File: src/rtl/aes_pkg.sv
// Shared types and helpers for the word-serial AES-128 loader.
package aes_pkg;

  localparam int unsigned WORDS_PER_BLOCK = 4;

  typedef logic [127:0] block_t;
  typedef logic [31:0]  word_t;
  typedef logic [1:0]   wsel_t;

  typedef enum logic [1:0] {
    StFill,
    StSettle,
    StDrain
  } loader_state_t;

  // Big-endian word select: word 0 is bits [127:96].
  function automatic word_t word_get(block_t b, wsel_t idx);
    word_t w;
    case (idx)
      2'd0:    w = b[127:96];
      2'd1:    w = b[95:64];
      2'd2:    w = b[63:32];
      default: w = b[31:0];
    endcase
    return w;
  endfunction

  function automatic block_t word_put(block_t b, wsel_t idx, word_t w);
    block_t r;
    r = b;
    case (idx)
      2'd0:    r[127:96] = w;
      2'd1:    r[95:64]  = w;
      2'd2:    r[63:32]  = w;
      default: r[31:0]   = w;
    endcase
    return r;
  endfunction

endpackage

File: src/rtl/aes_word_serializer.sv
// Holds the captured ciphertext and returns it as four 32-bit words over valid/ready.
module aes_word_serializer
  import aes_pkg::*;
(
  input  logic   clk,
  input  logic   rst,
  input  logic   load,
  input  block_t block,
  output word_t  out_data,
  output logic   out_valid,
  input  logic   out_ready,
  output logic   done
);

  block_t ct_reg;
  wsel_t  wcnt;
  logic   last;

  assign last     = (wcnt == wsel_t'(WORDS_PER_BLOCK - 1));
  assign out_data = word_get(ct_reg, wcnt);
  assign done     = out_valid && out_ready && last;

  always_ff @(posedge clk) begin
    if (rst) begin
      ct_reg    <= '0;
      wcnt      <= '0;
      out_valid <= 1'b0;
    end else if (load) begin
      ct_reg    <= block;
      wcnt      <= '0;
      out_valid <= 1'b1;
    end else if (out_valid && out_ready) begin
      if (last) begin
        wcnt      <= '0;
        out_valid <= 1'b0;
      end else begin
        wcnt <= wcnt + 1'b1;
      end
    end
  end

endmodule

File: src/rtl/aes_stream_loader.sv
// Word-serial front/back end for a combinational AES-128 core.
// Define AES_LOADER_CBC_EN to chain blocks in CBC mode; otherwise plain ECB and iv_in is unused.
module aes_stream_loader
  import aes_pkg::*;
#(
  parameter int unsigned SETTLE_CYCLES = 2
) (
  input  logic   clk,
  input  logic   rst,
  input  block_t key_in,
  input  block_t iv_in,
  input  logic   key_load,
  input  word_t  in_data,
  input  logic   in_valid,
  output logic   in_ready,
  output word_t  out_data,
  output logic   out_valid,
  input  logic   out_ready,
  output logic   busy,
  output block_t core_pt,
  output block_t core_key,
  input  block_t core_ct
);

  loader_state_t state;
  wsel_t         wcnt;
  logic [3:0]    scnt;
  block_t        asm_blk;
  block_t        asm_next;
  block_t        pt_next;
  logic          accept;
  logic          capture;
  logic          drain_done;

`ifdef AES_LOADER_CBC_EN
  block_t chain;
  assign pt_next = asm_next ^ chain;
`else
  logic unused_iv;
  assign unused_iv = ^iv_in;
  assign pt_next   = asm_next;
`endif

  // Gated by rst so no word is offered while reset is held.
  assign in_ready = (state == StFill) && !rst;
  assign busy     = (state != StFill);
  assign accept   = in_valid && in_ready;
  assign capture  = (state == StSettle) && (scnt == 4'd0);
  assign asm_next = word_put(asm_blk, wcnt, in_data);

  always_ff @(posedge clk) begin
    if (rst) begin
      state    <= StFill;
      wcnt     <= '0;
      scnt     <= '0;
      asm_blk  <= '0;
      core_pt  <= '0;
      core_key <= '0;
`ifdef AES_LOADER_CBC_EN
      chain    <= '0;
`endif
    end else begin
      case (state)
        StFill: begin
          if (key_load && (wcnt == 2'd0)) begin
            core_key <= key_in;
`ifdef AES_LOADER_CBC_EN
            chain    <= iv_in;
`endif
          end
          if (accept) begin
            asm_blk <= asm_next;
            if (wcnt == wsel_t'(WORDS_PER_BLOCK - 1)) begin
              core_pt <= pt_next;
              state   <= StSettle;
              scnt    <= 4'(SETTLE_CYCLES - 1);
              wcnt    <= '0;
            end else begin
              wcnt <= wcnt + 1'b1;
            end
          end
        end
        StSettle: begin
          if (capture) begin
            state <= StDrain;
`ifdef AES_LOADER_CBC_EN
            chain <= core_ct;
`endif
          end else begin
            scnt <= scnt - 1'b1;
          end
        end
        StDrain: begin
          if (drain_done) state <= StFill;
        end
        default: state <= StFill;
      endcase
    end
  end

  aes_word_serializer u_ser (
    .clk       (clk),
    .rst       (rst),
    .load      (capture),
    .block     (core_ct),
    .out_data  (out_data),
    .out_valid (out_valid),
    .out_ready (out_ready),
    .done      (drain_done)
  );

endmodule

File: config.mk
export PLATFORM = ihp-sg13g2
export DESIGN_NAME = aes_stream_loader
export DESIGN_NICKNAME = d
export VERILOG_FILES = /design/src/rtl/aes_pkg.sv /design/src/rtl/aes_word_serializer.sv /design/src/rtl/aes_stream_loader.sv
export SDC_FILE = /design/constraint.sdc
export NUM_CORES = 1
export LEC_CHECK = 0
export BUFFER_PORTS_ARGS = -buffer_cell sg13g2_buf_2
export CAP_MARGIN = 20
export CORE_MARGIN = 25
export CORE_UTILIZATION = 57
export DETAILED_ROUTE_END_ITERATION = 6
export PLACE_DENSITY = 0.95
export SETUP_SLACK_MARGIN = 0.02
export SYNTH_ARGS = -nofsm -noshare
export SYNTH_HDL_FRONTEND = slang
export SYNTH_HIERARCHICAL = 1
export SYNTH_SLANG_ARGS = --single-unit
File: constraint.sdc
create_clock -name clk -period 2.5 [get_ports clk]
set_clock_uncertainty 0.1 [all_clocks]
set_input_delay 0 -clock clk [delete_from_list [all_inputs] [get_ports clk]]
set_output_delay 0 -clock clk [all_outputs]
set_load 0.005 [all_outputs]
==> flow_metrics.env <==
export IMPL_outcome="finished with violations"
export IMPL_failed_checks="DRC, fanout limit"
export IMPL_n_tap_cell=0
export IMPL_synth_compound_area_share=0.03580
export IMPL_path_max_fanout=8
export IMPL_slew_limit_headroom=0.7575
export IMPL_maxSlewViolCount=0
export IMPL_synthCells=2025
export IMPL_seq_area_frac_synth=0.5603
export IMPL_ant_nets=0
export IMPL_cts_htree_levels=4
export IMPL_tns_ns=0
export IMPL_final_seq_area_sq_um=24050
export IMPL_cts_buffer_depth=3
export IMPL_portBuffers=583
export IMPL_final_cell_mix="buf_2, dfrbpq_1, tiehi, nor2b_1, mux2_1"
export IMPL_clock_root_buffer="buf_8"
export IMPL_rsz0062_at_grt="no"
export IMPL_whs_ns=0.06692
export IMPL_drt_pass1_iter_count=7
export IMPL_grt_max_degree=17
export IMPL_drt_total_wl_microns=161800
export IMPL_grt_use_total=0.1864
export IMPL_power_density_nw_per_um2=338.8
export IMPL_max_cap_viol_count=0
export IMPL_hold_path_class="primary input to register"
export IMPL_route_detailed_wl_per_inst_microns=45.59
export IMPL_grt_first_pass_wirelength_microns=216900
export IMPL_muxShareOfSynthArea=0.1636
export IMPL_p_leak_nw=1573
export IMPL_cts_sinks=491
export IMPL_fmax_ghz=0.4102
export IMPL_synth_comb_area_leader="simple AND/OR/NAND/NOR gates"
export IMPL_area_growth_pct=38.06
export IMPL_tightest_slew_ns=0.6081
export IMPL_critPathRequiredTime_ns=2.68
export IMPL_hold_viol_final=0
export IMPL_synth_flop_cell="dfrbpq_1"
export IMPL_hpwl_microns=84820
export IMPL_tritoncts="built"
export IMPL_gp_congestion=0.6401
export IMPL_ir_drop_mv=5.606
export IMPL_synth_top_area_share=0.5603
export IMPL_setup_viol=0
export IMPL_drc=15
export IMPL_fp_dieArea_sq_um=105300
export IMPL_final_common_cell="buf_2"
export IMPL_netlist_top_cell_by_area="dfrbpq_1"
export IMPL_synthXorXnorAreaFrac=0.0006762
export IMPL_die_h_microns=324.4
export IMPL_start_kind="register"
export IMPL_fillers=2180
export IMPL_drv_fanout=1
export IMPL_multiInputGateArea_sq_um=15960
export IMPL_grt_ovfl_total=0
export IMPL_cp_end_kind="register"
export IMPL_grt_pass1_vias=23100
export IMPL_period_minus_slack_ns=2.438
export IMPL_antenna_found_initial=2
export IMPL_syn_avg_cell_area_sq_um=21.20
export IMPL_rows=72
export IMPL_cts_buffers=79
export IMPL_cp_data_arrival_time_ns=2.62
export IMPL_cts_clk_slew_worst_paths_ns=0.03
export IMPL_clock_latency_ns=0.40
export IMPL_initial_utilization=0.5765
export IMPL_core_area_sq_um=74460
export IMPL_worstSetupPathType="register to register"
export IMPL_layout_drive_gt1_share=0.1931
export IMPL_die_x_microns=324.4
export IMPL_synthTopCellsByArea="dfrbpq_1, mux2_1, nor2b_1"
export IMPL_viasPerCell=6.782
export IMPL_synth_simple_gate_area_frac=0.1716
export IMPL_final_nets=3967
export IMPL_drt_iter0_markers=3346
export IMPL_synthDistinctLibCells=30
export IMPL_period_share=0.9751
export IMPL_post_cts_setup_buffers=0
export IMPL_yosys_warnings=4
export IMPL_syn_cell_area_sq_um=42930
export IMPL_io_pins=712
export IMPL_via_count=24070
export IMPL_ys_ff_latch=491
## what timing repair did
| item | 4_1_cts | 5_1_grt |
|---|---|---|
| hold buffers | 301 | 0 |
| endpoints found under the setup margin | 0 | 4 |
| hold endpoints to repair | 395 | 0 |
| resized for setup | 0 | 1 |
## cells in the mapped netlist, types with 2 or more instances
library cell  count
buf_16           17
buf_4            13
mux4_1           32
mux2_1          320
o21ai_1          37
or2_1             2
xor2_1            2
tiehi             2
dfrbpq_1        491
nand3_1           8
nor2b_1         472
nand3b_1          2
nor2_1            6
nand2_1         163
a21oi_1         131
inv_1             5
nand2b_1        130
nor3_1            4
buf_2            27
buf_1            60
nor2b_2           3
nor4_1            3
buf_8            52
nor2_2            2
and3_2            2
nand4_1          35
## cells by family after synthesis
group	Yosys count
multiplexers	352
buffers and inverters	175
other	2
flip-flops	491
AND/OR/NAND/NOR	834
XOR/XNOR	2
AO/OA/AOI/OAI	169
## power breakdown
group / switching (mW) / total (mW) / internal (mW)
Combinational: 0.766 / 1.58 / 0.816
Sequential: 0.104 / 11.0 / 10.9
Clock: 2.71 / 7.45 / 4.74
Total: 3.58 / 20.1 / 16.5
## worst max-delay path: stages (launching register included)
cell           delay [ns]
dfrbpq_1             0.25
nor2b_1              0.25
nand3_1              0.26
inv_2                0.19
buf_1                0.16
buf_1                0.19
buf_1                0.22
nand2_1              0.13
a21oi_1              0.13
dlygate4sd3_1        0.43
## area by class of cell
| class | instances | share of cell area |
|---|---|---|
| sequential | 491 | 0.4058 |
| clock buffer | 82 | 0.06239 |
| timing repair buffer | 1120 | 0.2016 |
| inverter | 6 | 0.0006735 |
| tie | 491 | 0.06012 |
| multi-input combinational | 1357 | 0.2692 |
| antenna | 2 | 0.0001837 |
## worst paths after layout
path | startpoint | to | slack (ns) | cells past startpoint
max reg2reg | state[0] | u_ser/ct_reg[30] | 0.06 | 9
max | state[0] | u_ser/ct_reg[30] | 0.06 | 9
min | core_ct[16] | u_ser/ct_reg[16] | 0.07 | 4
min reg2reg | core_pt[31] | core_pt[31] | 0.20 | 2
## through the flow
step	util	total power [mW]	cells	setup WS (ns)	cell area (sq um)
6_report	0.7960	20.08	3549	0.06228	59270
5_1_grt	0.7960	20.33	3549	0.01553	59270
4_1_cts	0.7958	19.61	3547	0.2467	59260
3_5_place_dp	0.6801	12.17	3164	0.5377	50650
3_3_place_gp	0.6801	12.12	3164	0.6509	50650
2_1_floorplan	-	11.77	2514	1.290	46480
## layer usage
layer / vias up / track usage / wire (microns)
Metal5: - / 0.002406 / 1170
Metal4: 187 / 0.06748 / 29210
Metal3: 2560 / 0.2444 / 59800
Metal2: 11590 / 0.4602 / 71640
Metal1: 9732 / - / -
No activity file was read; power rests on OpenSTA's default activity.
